<file path="config.mk">
export PLATFORM = asap7
export DESIGN_NAME = front_panel_switches
export DESIGN_NICKNAME = d
export VERILOG_FILES = /design/src/rtl/front_panel_switches.sv
export SDC_FILE = /design/constraint.sdc
export NUM_CORES = 1
export LEC_CHECK = 0
export BUFFER_PORTS_ARGS = -buffer_cell BUFx2_ASAP7_75t_R
export CORE_MARGIN = 2.5
export CORE_UTILIZATION = 63
export CORNER = WC
export DETAILED_ROUTE_END_ITERATION = 7
export PLACE_DENSITY = 0.93
export SYNTH_ARGS = -nofsm -noshare
export SYNTH_HDL_FRONTEND = slang
export SYNTH_SLANG_ARGS = --single-unit
</file>
<file path="constraint.sdc">
# times in ps, capacitances in fF
create_clock -name clk -period 960 [get_ports clk]
set_input_delay 288 -clock clk [delete_from_list [all_inputs] [get_ports clk]]
set_output_delay 288 -clock clk [all_outputs]
set_load 1 [all_outputs]
</file>
<file path="src/rtl/front_panel_switches.sv">
// Altair front-panel switch state from the registered keyboard cursor pair: latching toggles plus
// momentary levers with edge pulses and minimum hold. Optional auto-repeat: define FP_AUTOREPEAT_EN.
//
// state   | meaning
// IDLE    | no momentary lever asserted
// HELD    | lever asserted and still pressed at the cursor
// STRETCH | lever released early, level kept until hold_cnt reaches MIN_HOLD
module front_panel_switches #(
    parameter int                      TOGGLE_COUNT  = 17,
    parameter int                      MOM_COUNT     = 8,
    parameter int                      MIN_HOLD      = 50000,
    parameter logic [TOGGLE_COUNT-1:0] TOGGLE_INIT   = '0,
    parameter int                      REPEAT_DELAY  = 25000000,
    parameter int                      REPEAT_PERIOD = 5000000
) (
    input  logic                    clk,
    input  logic                    reset_n,
    input  logic [4:0]              cursor_index,
    input  logic [1:0]              cursor_action,
    output logic [TOGGLE_COUNT-1:0] toggle_sw,
    output logic [MOM_COUNT-1:0]    mom_up,
    output logic [MOM_COUNT-1:0]    mom_dn,
    output logic [MOM_COUNT-1:0]    mom_up_pulse,
    output logic [MOM_COUNT-1:0]    mom_dn_pulse,
    output logic                    toggle_changed
);

    localparam int                HOLD_W   = $clog2(MIN_HOLD + 1);
    localparam int                MOM_W    = (MOM_COUNT > 1) ? $clog2(MOM_COUNT) : 1;
    localparam logic [4:0]        TOG_BASE = 5'(TOGGLE_COUNT);
    localparam logic [4:0]        MOM_SPAN = 5'(MOM_COUNT);
    localparam logic [HOLD_W-1:0] HOLD_MAX = HOLD_W'(MIN_HOLD);

    if (MIN_HOLD < 1) begin : g_bad_hold
        $error("MIN_HOLD must be at least 1");
    end
    if (REPEAT_DELAY < 1 || REPEAT_PERIOD < 1) begin : g_bad_repeat
        $error("REPEAT_DELAY and REPEAT_PERIOD must be at least 1");
    end

    typedef enum logic [1:0] {IDLE, HELD, STRETCH} state_t;

    state_t                  state, state_nxt;
    logic [4:0]              prev_idx;
    logic [1:0]              prev_act;
    logic [MOM_W-1:0]        mom_sel, sel_nxt;
    logic                    mom_is_up, up_nxt;
    logic [HOLD_W-1:0]       hold_cnt, hold_nxt, hold_inc;
    logic [MOM_COUNT-1:0]    up_pulse_nxt, dn_pulse_nxt;
    logic [MOM_COUNT-1:0]    mom_onehot, press_onehot;
    logic [TOGGLE_COUNT-1:0] toggle_nxt;
    logic [4:0]              mom_off;
    logic                    evt, mom_valid, is_press, rep_fire;

    assign evt          = (cursor_index != prev_idx) || (cursor_action != prev_act);
    assign mom_off      = cursor_index - TOG_BASE;
    assign mom_valid    = (cursor_index >= TOG_BASE) && (mom_off < MOM_SPAN);
    assign is_press     = evt && mom_valid && (cursor_action == 2'd1 || cursor_action == 2'd2);
    assign mom_onehot   = MOM_COUNT'(1) << mom_sel;
    assign press_onehot = MOM_COUNT'(1) << mom_off[MOM_W-1:0];
    assign hold_inc     = (hold_cnt >= HOLD_MAX) ? hold_cnt : hold_cnt + 1'b1;

    // Levels come straight from state so an async reset drops them immediately.
    assign mom_up = (state != IDLE && mom_is_up)  ? mom_onehot : '0;
    assign mom_dn = (state != IDLE && !mom_is_up) ? mom_onehot : '0;

`ifdef FP_AUTOREPEAT_EN
    localparam int REP_MAX = (REPEAT_DELAY > REPEAT_PERIOD) ? REPEAT_DELAY : REPEAT_PERIOD;
    localparam int REP_W   = $clog2(REP_MAX + 1);

    logic [REP_W-1:0] rep_cnt, rep_nxt;

    // Down-counter: loaded on press, fires at terminal count, reloads with the period.
    always_comb begin
        rep_nxt  = rep_cnt;
        rep_fire = 1'b0;
        if (is_press) begin
            rep_nxt = REP_W'(REPEAT_DELAY - 1);
        end else if (state == HELD && !evt) begin
            if (rep_cnt == '0) begin
                rep_fire = 1'b1;
                rep_nxt  = REP_W'(REPEAT_PERIOD - 1);
            end else begin
                rep_nxt = rep_cnt - 1'b1;
            end
        end else begin
            rep_nxt = '0;
        end
    end

    always_ff @(posedge clk or negedge reset_n) begin
        if (!reset_n) rep_cnt <= '0;
        else          rep_cnt <= rep_nxt;
    end
`else
    assign rep_fire = 1'b0;
`endif

    always_comb begin
        toggle_nxt = toggle_sw;
        if (evt && cursor_index < TOG_BASE) begin
            case (cursor_action)
                2'd1:       toggle_nxt[cursor_index] = 1'b1;
                2'd0, 2'd2: toggle_nxt[cursor_index] = 1'b0;
                default:    ;
            endcase
        end
    end

    always_comb begin
        state_nxt    = state;
        sel_nxt      = mom_sel;
        up_nxt       = mom_is_up;
        hold_nxt     = hold_cnt;
        up_pulse_nxt = '0;
        dn_pulse_nxt = '0;
        if (is_press) begin
            // A new press pre-empts whatever lever is held or stretching.
            state_nxt = HELD;
            sel_nxt   = mom_off[MOM_W-1:0];
            up_nxt    = (cursor_action == 2'd1);
            hold_nxt  = HOLD_W'(1);
            if (cursor_action == 2'd1) up_pulse_nxt = press_onehot;
            else                       dn_pulse_nxt = press_onehot;
        end else begin
            case (state)
                HELD: begin
                    hold_nxt = hold_inc;
                    if (evt) begin
                        if (hold_cnt >= HOLD_MAX) begin
                            state_nxt = IDLE;
                            hold_nxt  = '0;
                        end else begin
                            state_nxt = STRETCH;
                        end
                    end else if (rep_fire) begin
                        if (mom_is_up) up_pulse_nxt = mom_onehot;
                        else           dn_pulse_nxt = mom_onehot;
                    end
                end
                STRETCH: begin
                    if (hold_cnt >= HOLD_MAX) begin
                        state_nxt = IDLE;
                        hold_nxt  = '0;
                    end else begin
                        hold_nxt = hold_inc;
                    end
                end
                default: hold_nxt = '0;
            endcase
        end
    end

    always_ff @(posedge clk or negedge reset_n) begin
        if (!reset_n) begin
            state          <= IDLE;
            prev_idx       <= 5'd0;
            prev_act       <= 2'd3;
            mom_sel        <= '0;
            mom_is_up      <= 1'b0;
            hold_cnt       <= '0;
            mom_up_pulse   <= '0;
            mom_dn_pulse   <= '0;
            toggle_sw      <= TOGGLE_INIT;
            toggle_changed <= 1'b0;
        end else begin
            state          <= state_nxt;
            prev_idx       <= cursor_index;
            prev_act       <= cursor_action;
            mom_sel        <= sel_nxt;
            mom_is_up      <= up_nxt;
            hold_cnt       <= hold_nxt;
            mom_up_pulse   <= up_pulse_nxt;
            mom_dn_pulse   <= dn_pulse_nxt;
            toggle_sw      <= toggle_nxt;
            toggle_changed <= (toggle_nxt != toggle_sw);
        end
    end

endmodule
</file>
# == Yosys cells after proc, flatten, opt, wreduce, memory -nomap -nowiden ==
# Index checks and enable logic that the tools add are counted.
# totals
reg_bits,63
latch_bits,0
mem_bits_rw,0
rom_bits,0
wordCells,67
memories,0
# classes
add_sub_neg,2
n_mul,0
div_mod_pow,0
n_lt_le_gt_ge,6
eq_ne,9
shifts,2
muxes,20
bitwise_logic,3
reduce_logical,15
# ops
operator,count
two-way mux 16 bit,4
two-way mux 8 bit,6
one-hot mux 17 bit (2 select lines),1
one-hot mux 16 bit (2 select lines),1
bitwise AND 17 bit,1
two-way mux 17 bit,1
!= test 17 bit,1
inverter 17 bit,1
OR 17 bit,1
adder 16 x 1 -> 16 bit (second input constant),1
greater-or-equal comparator 16 bit (second input constant),1
<< shifter 1 x 3 -> 8 bit (first input constant),2
two-way mux 2 bit,4
logical AND 1 bit,7
< comparator 5 x 6 -> 1 bit (second input constant),1
!= test 3 bit (second input constant),2
demux 1 bit (select 5 bit),1
greater-or-equal comparator 5 x 1 -> 1 bit (second input constant),1
greater-or-equal comparator 5 bit (second input constant),1
< comparator 5 x 4 -> 1 bit (second input constant),1
< comparator 5 bit (second input constant),1
!= test 5 bit,1
subtractor 5 bit (second input constant),1
== test 2 x 1 -> 1 bit (second input constant),2
11 further kinds,13

# == Depth between registers and ports, before layout ==
# Gate-level depths: netlist (run 1).
# logic_depth
ltp_word,9
ltp_mapped,8
depth_no_buf,6

# == Least setup slack after synthesis (run 1) ==
# No wires, ideal clock.
# synth_path
path_type,input -> register
startpoint,input port cursor_index[4]
endpoint,register hold_cnt[2]
setup_ps,35.7
arrival_time_ps,644.0
slack_ps,280.4
stages,8
n_path_buf,2
cell_sequence,BUFx6f > XNOR2x1 > OR3x1 > OA211x2 > NOR2x2 > OA21x2 > BUFx2 > AND3x1
# synth_between
elab_chain_len,6
word_cells_on_any_way,11
classes_between,1 x add/sub; 2 x order compare; 1 x eq/ne; 3 x mux; 4 x reduce/logical
# synth_rtl
element,line_no,text
from (decl),18,"input logic [4:0] cursor_index,"
subtractor 5 bit,56,assign mom_off = cursor_index - TOG_BASE;
< comparator 5 x 4 -> 1 bit,57,assign mom_valid = (cursor_index >= TOG_BASE) && (mom_off < MOM_SPAN);
logical AND 1 bit,57,
logical AND 1 bit (2 in series),58,assign is_press = evt && mom_valid && (cursor_action == 2'd1 || cursor_action == 2'd2);
two-way mux 16 bit (*),117,if (is_press) begin
via hold_nxt[2],48,"logic [HOLD_W-1:0] hold_cnt, hold_nxt, hold_inc;"
to (signal assigned),172,hold_cnt <= hold_nxt;
to (decl),48,
# Mark *: on every way through the listed nets, which the timed path passes. The rest lies on a longest branch.
# A chain may end at the register's enable or synchronous reset.

# == Final worst setup path (run 1) ==
# layout_path
startpoint,register state[1]
endpoint,output port mom_dn[0]
# layout_between
elab_chain_len,3
# layout_rtl
element,line_no,text
from (decl),43,"state_t state, state_nxt;"
from (signal assigned),167,state <= state_nxt;
nonzero test 2 bit,65,assign mom_dn = (state != IDLE && !mom_is_up) ? mom_onehot : '0;
logical AND 1 bit,65,
two-way mux 8 bit,65,
to (decl),22,"output logic [MOM_COUNT-1:0] mom_dn,"
# No other way between the ends.

==> results of run 1 <==
## Yosys cell counts (11+ instances only)
| cell | n |
|---|---|
| DFFASRHQNx1 | 63 |
| INVx1 | 49 |
| AND3x1 | 45 |
| AND2x2 | 39 |
| AO21x1 | 23 |
| OA21x2 | 18 |
| OR3x1 | 16 |
| AND4x1 | 13 |
| OR4x1 | 13 |
| NAND2x1 | 12 |
| OR2x2 | 11 |
## worst max-delay path by stage
stage	end	slack (ps)	startpoint	depth (start not counted)
finish	mom_dn[0]	255	state[1]$_DFFE_PN0P_	4
global route	mom_dn[0]	239	state[1]$_DFFE_PN0P_	4
CTS	mom_dn[1]	256	state[1]$_DFFE_PN0P_	4
detailed placement	hold_cnt[3]$_DFF_PN0_	186	cursor_action[0]	7
global placement	hold_cnt[4]$_DFF_PN0_	200	cursor_action[0]	7
floorplan	hold_cnt[2]$_DFF_PN0_	280	cursor_index[4]	8
## power groups by stage
stage | Sequential, uW | Combinational [uW] | Clock (uW)
after floorplan | 61.3 | 39.4 | 0
after global placement | 62.4 | 50.1 | 0
after detailed placement | 62.6 | 51.2 | 0
after CTS | 61.2 | 51.2 | 37.2
after global routing | 61.9 | 54.1 | 39.7
final | 61.4 | 51.2 | 37.3
## area by class of cell
class	instances	share of cell area (%)
timing repair buffer	59	6.87
multi-input combinational	261	42.0
clock buffer	10	1.37
tap	66	3.07
tie	63	4.39
clock inverter	6	0.836
inverter	49	3.41
sequential	63	38.0
## flip-flops by register name (all words and copies together), names as in the netlist
name and flops:
hold_cnt 16, mom_dn_pulse 8, mom_is_up 1, mom_sel 3
mom_up_pulse 8, prev_act 2, prev_idx 5, state 2
toggle_changed 1, toggle_sw 17
## critical path: cells and delay by family (launching register included)
family | cells | cell delay [ps]
buffers and inverters | 1 | 29
and+or+nand+nor | 3 | 157
DFF | 1 | 135
## kinds of logic (layout without fill, tap and decap cells)
| kind of cell | Yosys count | in the layout | share of synthesized area (%) |
|---|---|---|---|
| flops | 63 | 63 | 44.4 |
| other cells | 1 | 63 | 0.0813 |
| xor+xnor | 15 | 15 | 4.63 |
| buf+inv | 64 | 124 | 6.50 |
| simple gates | 169 | 169 | 28.8 |
| compound gates | 77 | 77 | 15.6 |
## per-layer routing
layer / wire length (microns) / vias to the layer above / share of wire, %
M1: - / 1510 / -
M2: 381 / 2169 / 33
M3: 535 / 372 / 47
M4: 189 / 34 / 17
M5: 34 / 2 / 3.0
M6: 0 / 0 / 0
M7: 0 / - / 0
## per-stage QoR
| stage | setup WS [ps] | utilization, % | hold slack, ps |
|---|---|---|---|
| after floorplan | 280 | - | 100 |
| after global placement | 200 | 75.1 | 105 |
| after detailed placement | 186 | 75.1 | 105 |
| after CTS | 256 | 76.8 | 103 |
| after global routing | 239 | 76.8 | 108 |
| final | 255 | 76.8 | 104 |
==> flow_summary.json, run 1 <==
{
  "synth_seq_area_share_pct": 44.4,
  "instances_no_fill": 577,
  "avgSynthCellArea_sq_um": 0.138,
  "synthArstFlopShare_pct": 100,
  "firstDrtPassIters": 4,
  "track_usage_pct": 6.78,
  "fin_skew_ps": 10.8,
  "maxCapViolations": 0,
  "min_from": "toggle_sw[1]$_DFF_PN0_",
  "comb_power_share_pct": 34.2,
  "cts_tree": "built",
  "synth_seq_cells": 63,
  "cp_max_fo": 7,
  "syn_to_final_growth_pct": 16.7,
  "dpl_cell_area_sq_um": 61.4,
  "critPathRequiredTime_ps": 672,
  "worstHoldPathType": "reg -> reg",
  "dp_cells": 561,
  "max_freq_ghz": 1.42,
  "grt_pass1_vias": 3576,
  "p_leak_uw": 0.640,
  "reg2reg_slack_ps": 429,
  "hold_viol": 0,
  "period_minus_slack_ps": 705,
  "rr_startpoint": "prev_idx[2]$_DFF_PN0_",
  "clkLatencyLatePin_ps": 98,
  "path_clk_slew_ps": 57,
  "power.switching_uw": 58.0,
  "yosys_warnings": 1,
  "r2r_end": "hold_cnt[3]$_DFF_PN0_",
  "num_rows": 33,
  "wl_per_cell_microns": 1.98,
  "worst_slew_pin_slew_ps": 203,
  "report.final.slew_viol_count": 0,
  "cts_buffer_depth": 2,
  "core_sq_um": 81.8,
  "syn_area_sq_um": 53.8,
  "status": "finished clean",
  "cts.sink_count": 63,
  "vias_per_cell": 7.08,
  "synthCells": 389,
  "p_total_uw": 150,
  "synth_top_area_share_pct": 44.4,
  "setup_violations": 0,
  "cp.arrival_ps": 417,
  "worst_r2r_path_depth": 6,
  "fp.dieH_microns": 14.2,
  "postLayoutCellArea_sq_um": 62.8,
  "numCtsBuffers": 9,
  "drt-total-wl_mm": 1.14,
  "yosysUniqueCellTypes": 32,
  "num_vias": 4087,
  "sequentialPowerShare_pct": 41.0,
  "grt_use_m4_pct": 3.29,
  "final_layout_size_suffix_gt1_share_pct": 32.5,
  "ant_nets": 0,
  "drc_errors": 0,
  "p_per_area_nw_per_um2": 2390,
  "grt-busiest-layer": "M2",
  "postCtsResizedCells": 0,
  "port_buffers": 58,
  "layout_common_cells": "67 x BUFx2, 63 x DFFASRHQNx1, 63 x TIEHIx1",
  "gp_congestion": 0.572,
  "fill_cells": 400,
  "grt_pass1_wl_mm": 1.79,
  "clockRootBuffer": "BUFx2",
  "fin_crit_sh_pct": 73.5,
  "top_level_ports": 59,
  "p_int_uw": 91.2,
  "regArea_sq_um": 23.9,
  "sw_frac_of_total_pct": 38.7,
  "clkPwrFrac_pct": 24.9,
  "startpoint_type": "flop",
  "path_cells": "NAND2x1, AND3x1, AND3x1, BUFx2",
  "synth.area.top_cells": "DFFASRHQNx1 44%, AND3x1 7.3%, AND2x2 6.3%",
  "crit_path_frequent_cell": "AND3x1",
  "synth_ff_type": "DFFASRHQNx1",
  "tns_ps": 0,
  "hpwlAfterDp_microns": 897,
  "num_antenna_cells": 0,
  "drt_iter0_markers": 96,
  "use_m3_pct": 13.0,
  "crit_type": "reg -> out",
  "whs_path_depth": 2,
  "fp.dieW_microns": 14.2,
  "grt_use_m2_pct": 15.4,
  "initial_utilization_pct": 65.8,
  "ctsHoldBuffers": 0,
  "grt_max_degree": 42,
  "multiInputGateArea_sq_um": 26.4,
  "dieArea_sq_um": 203,
  "critPathMaxStageDelay_ps": 135,
  "htree_levels": 3,
  "cts_setup_buffers": 0,
  "cp-end-kind": "output pin",
  "grt_setup_unrepaired": "false",
  "nNetsFinal": 515,
  "cp_slowest_cell": "DFFASRHQNx1",
  "slew_headroom_pct": 36.7,
  "min_to": "toggle_sw[1]$_DFF_PN0_",
  "grt-ovfl-total": 0,
  "synth_top_cell_by_area": "DFFASRHQNx1",
  "peakVddDrop_mv": 0.932,
  "final_common_cell": "BUFx2"
}
Note: power is estimated with default switching activity, not from simulation.
==> inputs of run 2 (changes only) <==
Settings changed: ABC_AREA set to 1, CORE_UTILIZATION 63 to 53, PLACE_DENSITY 0.93 to 0.83.
Clock period 960 ps to 633 ps, I/O delays scaled along.
==> run 2 against run 1 <==
Compared with the run above: via count rose by 4.1%; largest power group is now combinational logic; power rose by 73%; sequential power is 46% higher; first-iteration DRC count is 16% lower; utilization down 12 points; largest cell class unchanged; setup slack worse by 220 ps; critical path type unchanged; sequential share of layout area is 4.1 points lower.
==> flow_summary.json, run 2 <==
{
  "num_antenna_cells": 0,
  "top_regs": "toggle_sw x17, hold_cnt x16",
  "final_common_cell": "BUFx2",
  "yosysUniqueCellTypes": 31,
  "critPathRequiredTime_ps": 443,
  "layout_common_cells": "82 x BUFx2, 70 x INVx1, 63 x DFFASRHQNx1, 63 x TIEHIx1, 53 x NOR2x1",
  "fp.dieW_microns": 15.6,
  "slew_headroom_pct": 25.9,
  "path_clk_slew_ps": 48,
  "clkLatencyLatePin_ps": 96,
  "yosys_warnings": 1,
  "clkPwrFrac_pct": 26.2,
  "top_level_ports": 59,
  "cts_buffer_depth": 2,
  "postCtsResizedCells": 0,
  "setup_violations": 0,
  "grt_pass1_vias": 3994,
  "peakVddDrop_mv": 1.96,
  "max_freq_ghz": 1.68,
  "grt_setup_unrepaired": "false",
  "vias_per_cell": 6.37,
  "cp.arrival_ps": 405,
  "pre_cts_ws_ps": 1.65,
  "dpl_cell_area_sq_um": 68.6,
  "power.switching_uw": 101,
  "fin_skew_ps": 8.61,
  "synthCells": 454,
  "synthTopCellsByCount": "70 x INVx1, 63 x DFFASRHQNx1, 53 x NOR2x1",
  "report.final.slew_viol_count": 0,
  "reg2reg_slack_ps": 79,
  "p_int_uw": 157,
  "drt-total-wl_mm": 1.18,
  "fin_ws_ps": 38.1,
  "whs_path_depth": 1,
  "cp-end-kind": "output pin",
  "grt_pass1_wl_mm": 1.92,
  "num_vias": 4254,
  "cts_setup_buffers": 0,
  "synth_top_cell_by_area": "DFFASRHQNx1",
  "drc_errors": 0,
  "postLayoutCellArea_sq_um": 70.4,
  "final_layout_size_suffix_gt1_share_pct": 28.0,
  "post-synth-top-count-cell": "INVx1",
  "largest_reg_flops": 17,
  "worst_slew_pin_slew_ps": 237,
  "track_usage_pct": 5.98,
  "synthArstFlopShare_pct": 100,
  "sequentialPowerShare_pct": 34.6,
  "crit_type": "reg -> out",
  "num_rows": 38,
  "hpwlAfterDp_microns": 935,
  "clockRootBuffer": "BUFx2",
  "grt-ovfl-total": 0,
  "r2r_end": "hold_cnt[11]$_DFF_PN0_",
  "ctsHoldBuffers": 0,
  "synth_seq_cells": 63,
  "gp_congestion": 0.563,
  "p_per_area_nw_per_um2": 3670,
  "p_leak_uw": 0.713,
  "dieArea_sq_um": 243,
  "fin_crit_sh_pct": 94.0,
  "worst_r2r_path_depth": 11,
  "tns_ps": 0,
  "ant_nets": 0,
  "startpoint_type": "flop",
  "initial_utilization_pct": 54.9,
  "cts.sink_count": 63,
  "startpoint": "mom_sel[1]$_DFFE_PN0P_",
  "syn_area_sq_um": 59.3,
  "hold_viol": 0,
  "drt_iter0_markers": 81,
  "synth_top_area_share_pct": 40.2,
  "nNetsFinal": 596,
  "fp.dieH_microns": 15.6,
  "cp_max_fo": 10,
  "firstDrtPassIters": 4,
  "synth.area.top_cells": "DFFASRHQNx1 40%, NOR2x1 7.8%, AND2x2 5.6%",
  "period_minus_slack_ps": 595,
  "port_buffers": 58,
  "synth_ff_type": "DFFASRHQNx1",
  "cts_tree": "built",
  "numCtsBuffers": 9,
  "grt_max_degree": 50,
  "sw_frac_of_total_pct": 39.1,
  "core_sq_um": 108,
  "htree_levels": 3,
  "syn_to_final_growth_pct": 18.6,
  "synth_seq_area_share_pct": 40.2,
  "maxCapViolations": 0,
  "worstHoldPathType": "reg -> reg",
  "rr_startpoint": "hold_cnt[6]$_DFF_PN0_",
  "largest_register": "toggle_sw",
  "comb_power_share_pct": 39.3,
  "wl_per_cell_microns": 1.76,
  "p_total_uw": 259,
  "min_from": "hold_cnt[15]$_DFF_PN0_",
  "min_to": "hold_cnt[15]$_DFF_PN0_",
  "avgSynthCellArea_sq_um": 0.131,
  "status": "finished clean"
}
## run 2: cell count changes in the layout (fill, tap and decap cells not counted), moves of 7 or more
cell     delta
AND3x1     -25
AOI21x1    +19
BUFx2      +15
INVx1      +21
NAND2x1    +24
NAND3x1    +13
NOR2x1     +43
OA211x2     -9
OAI21x1    +15
OR2x2      -11
OR3x1       -7
OR4x1      -11
OR5x1       -7
## run 2: worst max-delay path, cell delays in order, from the launching register on
cell,delay (ps)
DFFASRHQNx1,145
INVx1,72
AND4x1,61
BUFx2,31
## run 2: layout make-up
class	count	area (sq um)
tie	63	2.76
clock buffer	15	1.66
fill	545	37.7
sequential	63	23.9
tap	76	2.22
clock inverter	1	0.0729
timing repair buffer	78	5.95
inverter	73	3.25
multi-input combinational	299	30.6
## run 2: power groups by stage
stage                     combinational (uW)  clock (uW)  sequential (uW)
after floorplan                         82.8           0             88.0
after global placement                  99.9           0             91.0
after detailed placement                 102           0             91.3
after CTS                                102        68.3             89.3
after global routing                     107        72.0             90.2
final                                    102        67.7             89.4
## run 2: stage by stage
stage / cells / hold slack, ps / util, %
detailed placement: 652 / 91.4 / 63.5
CTS: 668 / 90.4 / 65.1
finish: 668 / 90.0 / 65.1
global placement: 652 / 88.5 / 63.5
floorplan: 516 / 85.5 / -
global route: 668 / 87.8 / 65.1
## run 2: cells by family (layout without fill, tap and decap cells)
family / count (synthesis) / count (layout) / share of synthesized area, %
compound gates: 90 / 90 / 16.4
xor+xnor: 12 / 12 / 3.24
simple gates: 197 / 197 / 31.8
buf+inv: 91 / 167 / 8.16
flops: 63 / 63 / 40.2
other cells: 1 / 63 / 0.0737
## run 2: how the worst max path moves through the flow
stage          slack, ps                  endpoint  depth (start not counted)
4_1_cts               37                 mom_dn[2]                          3
5_1_grt               15                 mom_dn[6]                          3
3_3_place_gp          10  toggle_changed$_DFF_PN0_                         13
6_report              38                 mom_dn[2]                          3
2_1_floorplan          2  toggle_changed$_DFF_PN0_                         13
3_5_place_dp           2  toggle_changed$_DFF_PN0_                         13
## run 2: per-layer routing
layer  track usage, %  wire length, microns  up-vias
M5               1.32                    30        0
M6                  0                     0        0
M7                  0                     0        -
M1                  -                     -     1660
M3               12.3                   601      242
M2               12.9                   417     2308
M4               2.40                   127       44
==> inputs of run 3 (changes only) <==
Settings changed: ABC_AREA 1 to 0, PLACE_DENSITY 0.83 to 0.84.
==> run 3 against run 2 <==
Compared with the run above: fmax fell by 2.4%; die area fell by 6.4%; sequential power rose by 4.1%; sequential cell count did not move; global-route usage rose by 0.42 points; critical endpoint is now mom_dn[1]; largest cell class unchanged.
==> flow_summary.json, run 3 (same netlist as run 1, synthesis figures left out) <==
{
  "largest_register": "toggle_sw",
  "top_level_ports": 59,
  "grt_max_degree": 27,
  "num_rows": 36,
  "ant_nets": 0,
  "htree_levels": 3,
  "final_util_pct": 66.9,
  "cts_buffer_depth": 2,
  "initial_utilization_pct": 55.4,
  "dieArea_sq_um": 227,
  "cts_setup_buffers": 0,
  "nNetsFinal": 538,
  "gp_congestion": 0.595,
  "core_sq_um": 97.1,
  "syn_to_final_growth_pct": 20.8,
  "cts.sink_count": 63,
  "slew_headroom_pct": 60.5,
  "drt_iter0_markers": 136,
  "clockRootBuffer": "BUFx2",
  "numCtsBuffers": 9,
  "crit_type": "reg -> out",
  "tns_ps": 0,
  "m3_length_microns": 576,
  "fill_cells": 511,
  "p_per_area_nw_per_um2": 3510,
  "maxCapViolations": 0,
  "cp-end-kind": "output pin",
  "clkLatencyLatePin_ps": 101,
  "worst_slew_pin_slew_ps": 126,
  "largest_reg_flops": 17,
  "setup_violations": 0,
  "port_buffers": 58,
  "num_vias": 4235,
  "max_freq_ghz": 1.64,
  "path_clk_slew_ps": 58,
  "status": "finished clean",
  "firstDrtPassIters": 4,
  "cp_max_fo": 7,
  "hold_viol": 0,
  "worstHoldPathType": "in -> async",
  "final_common_cell": "BUFx2",
  "track_usage_pct": 6.40,
  "postCtsResizedCells": 0,
  "fin_skew_ps": 11.2,
  "ctsHoldBuffers": 0,
  "num_antenna_cells": 0,
  "critPathRequiredTime_ps": 443,
  "startpoint_type": "flop",
  "fp.dieH_microns": 15.1,
  "fin_crit_sh_pct": 96.3,
  "hpwlAfterDp_microns": 957,
  "p_leak_uw": 0.675,
  "grt-ovfl-total": 0,
  "instances_no_fill": 606,
  "vias_per_cell": 6.99,
  "top_regs": "toggle_sw x17, hold_cnt x16",
  "dp_cells": 590,
  "peakVddDrop_mv": 1.64,
  "grt_pass1_vias": 3812,
  "period_minus_slack_ps": 610,
  "wl_m4_microns": 179,
  "fp.dieW_microns": 15.1,
  "grt_pass1_wl_mm": 1.92,
  "cp.arrival_ps": 420,
  "layout_common_cells": "86 x BUFx2, 63 x DFFASRHQNx1, 63 x TIEHIx1",
  "final_layout_size_suffix_gt1_share_pct": 35.4,
  "p_total_uw": 228,
  "wl_per_cell_microns": 1.98,
  "drc_errors": 0,
  "grt_setup_unrepaired": "false",
  "report.final.slew_viol_count": 0,
  "cts_tree": "built",
  "wirelength_m2_microns": 412,
  "drt-total-wl_mm": 1.20,
  "top_layer": "M5"
}
==> run 3: changes by cell type in the layout (fill, tap and decap cells not counted), moves of 15 or more <==
cell     delta
INVx1      -21
AND3x1     +25
NOR2x1     -43
AOI21x1    -19
OAI21x1    -15
NAND2x1    -24
==> run 3: area by class of cell <==
type	instances	area, sq um	share of cell area (%)
Clock buffer	9	0.656	1.01
Inverter	49	2.14	3.30
Tap cell	72	2.10	3.23
Clock inverter	7	0.889	1.37
Tie cell	63	2.76	4.24
Sequential cell	63	23.9	36.8
Timing Repair Buffer	82	6.17	9.49
Multi-Input combinational cell	261	26.4	40.6
==> run 3: metal layers <==
metal / vias to the layer above / global-route usage [%]
M2: 2247 / 14.3
M7: - / 0
M6: 0 / 0
M5: 0 / 1.62
M1: 1555 / -
M3: 388 / 12.4
M4: 45 / 2.88
==> run 3: stage by stage <==
step	cell area (sq um)	hold slack [ps]	setup slack, ps
CTS	65.0	88.7	22.2
detailed placement	63.4	108	25.8
floorplan	56.5	100	51.5
finish	65.0	89.2	23.4
global route	65.0	82.0	5.77
global placement	63.4	106	29.1
==> run 3: worst max-delay path, stage by stage (launching register included) <==
cell and delay [ps]:
DFFASRHQNx1 136, NAND2x1 57, AND3x1 58, AND3x1 40, BUFx2 30
==> run 3: worst paths after layout <==
path                       cells past startpoint                        end  slack, ps                   start
min                                            1  mom_dn_pulse[5]$_DFF_PN0_         89                 reset_n
max                                            4                  mom_dn[1]         23    state[1]$_DFFE_PN0P_
min reg2reg                                    2     hold_cnt[15]$_DFF_PN0_        105  hold_cnt[15]$_DFF_PN0_
min in group clk                               1      prev_idx[2]$_DFF_PN0_         93         cursor_index[2]
max reg2reg                                    7   toggle_changed$_DFF_PN0_        142   prev_idx[0]$_DFF_PN0_
max in group asynchronous                      2      hold_cnt[6]$_DFF_PN0_        403                 reset_n
==> run 3: where the power goes <==
part	internal [uW]	total [uW]	switching, uW
clock network	16.9	55.4	38.5
registers	80.3	93.1	12.6
logic	39.0	79.4	39.9
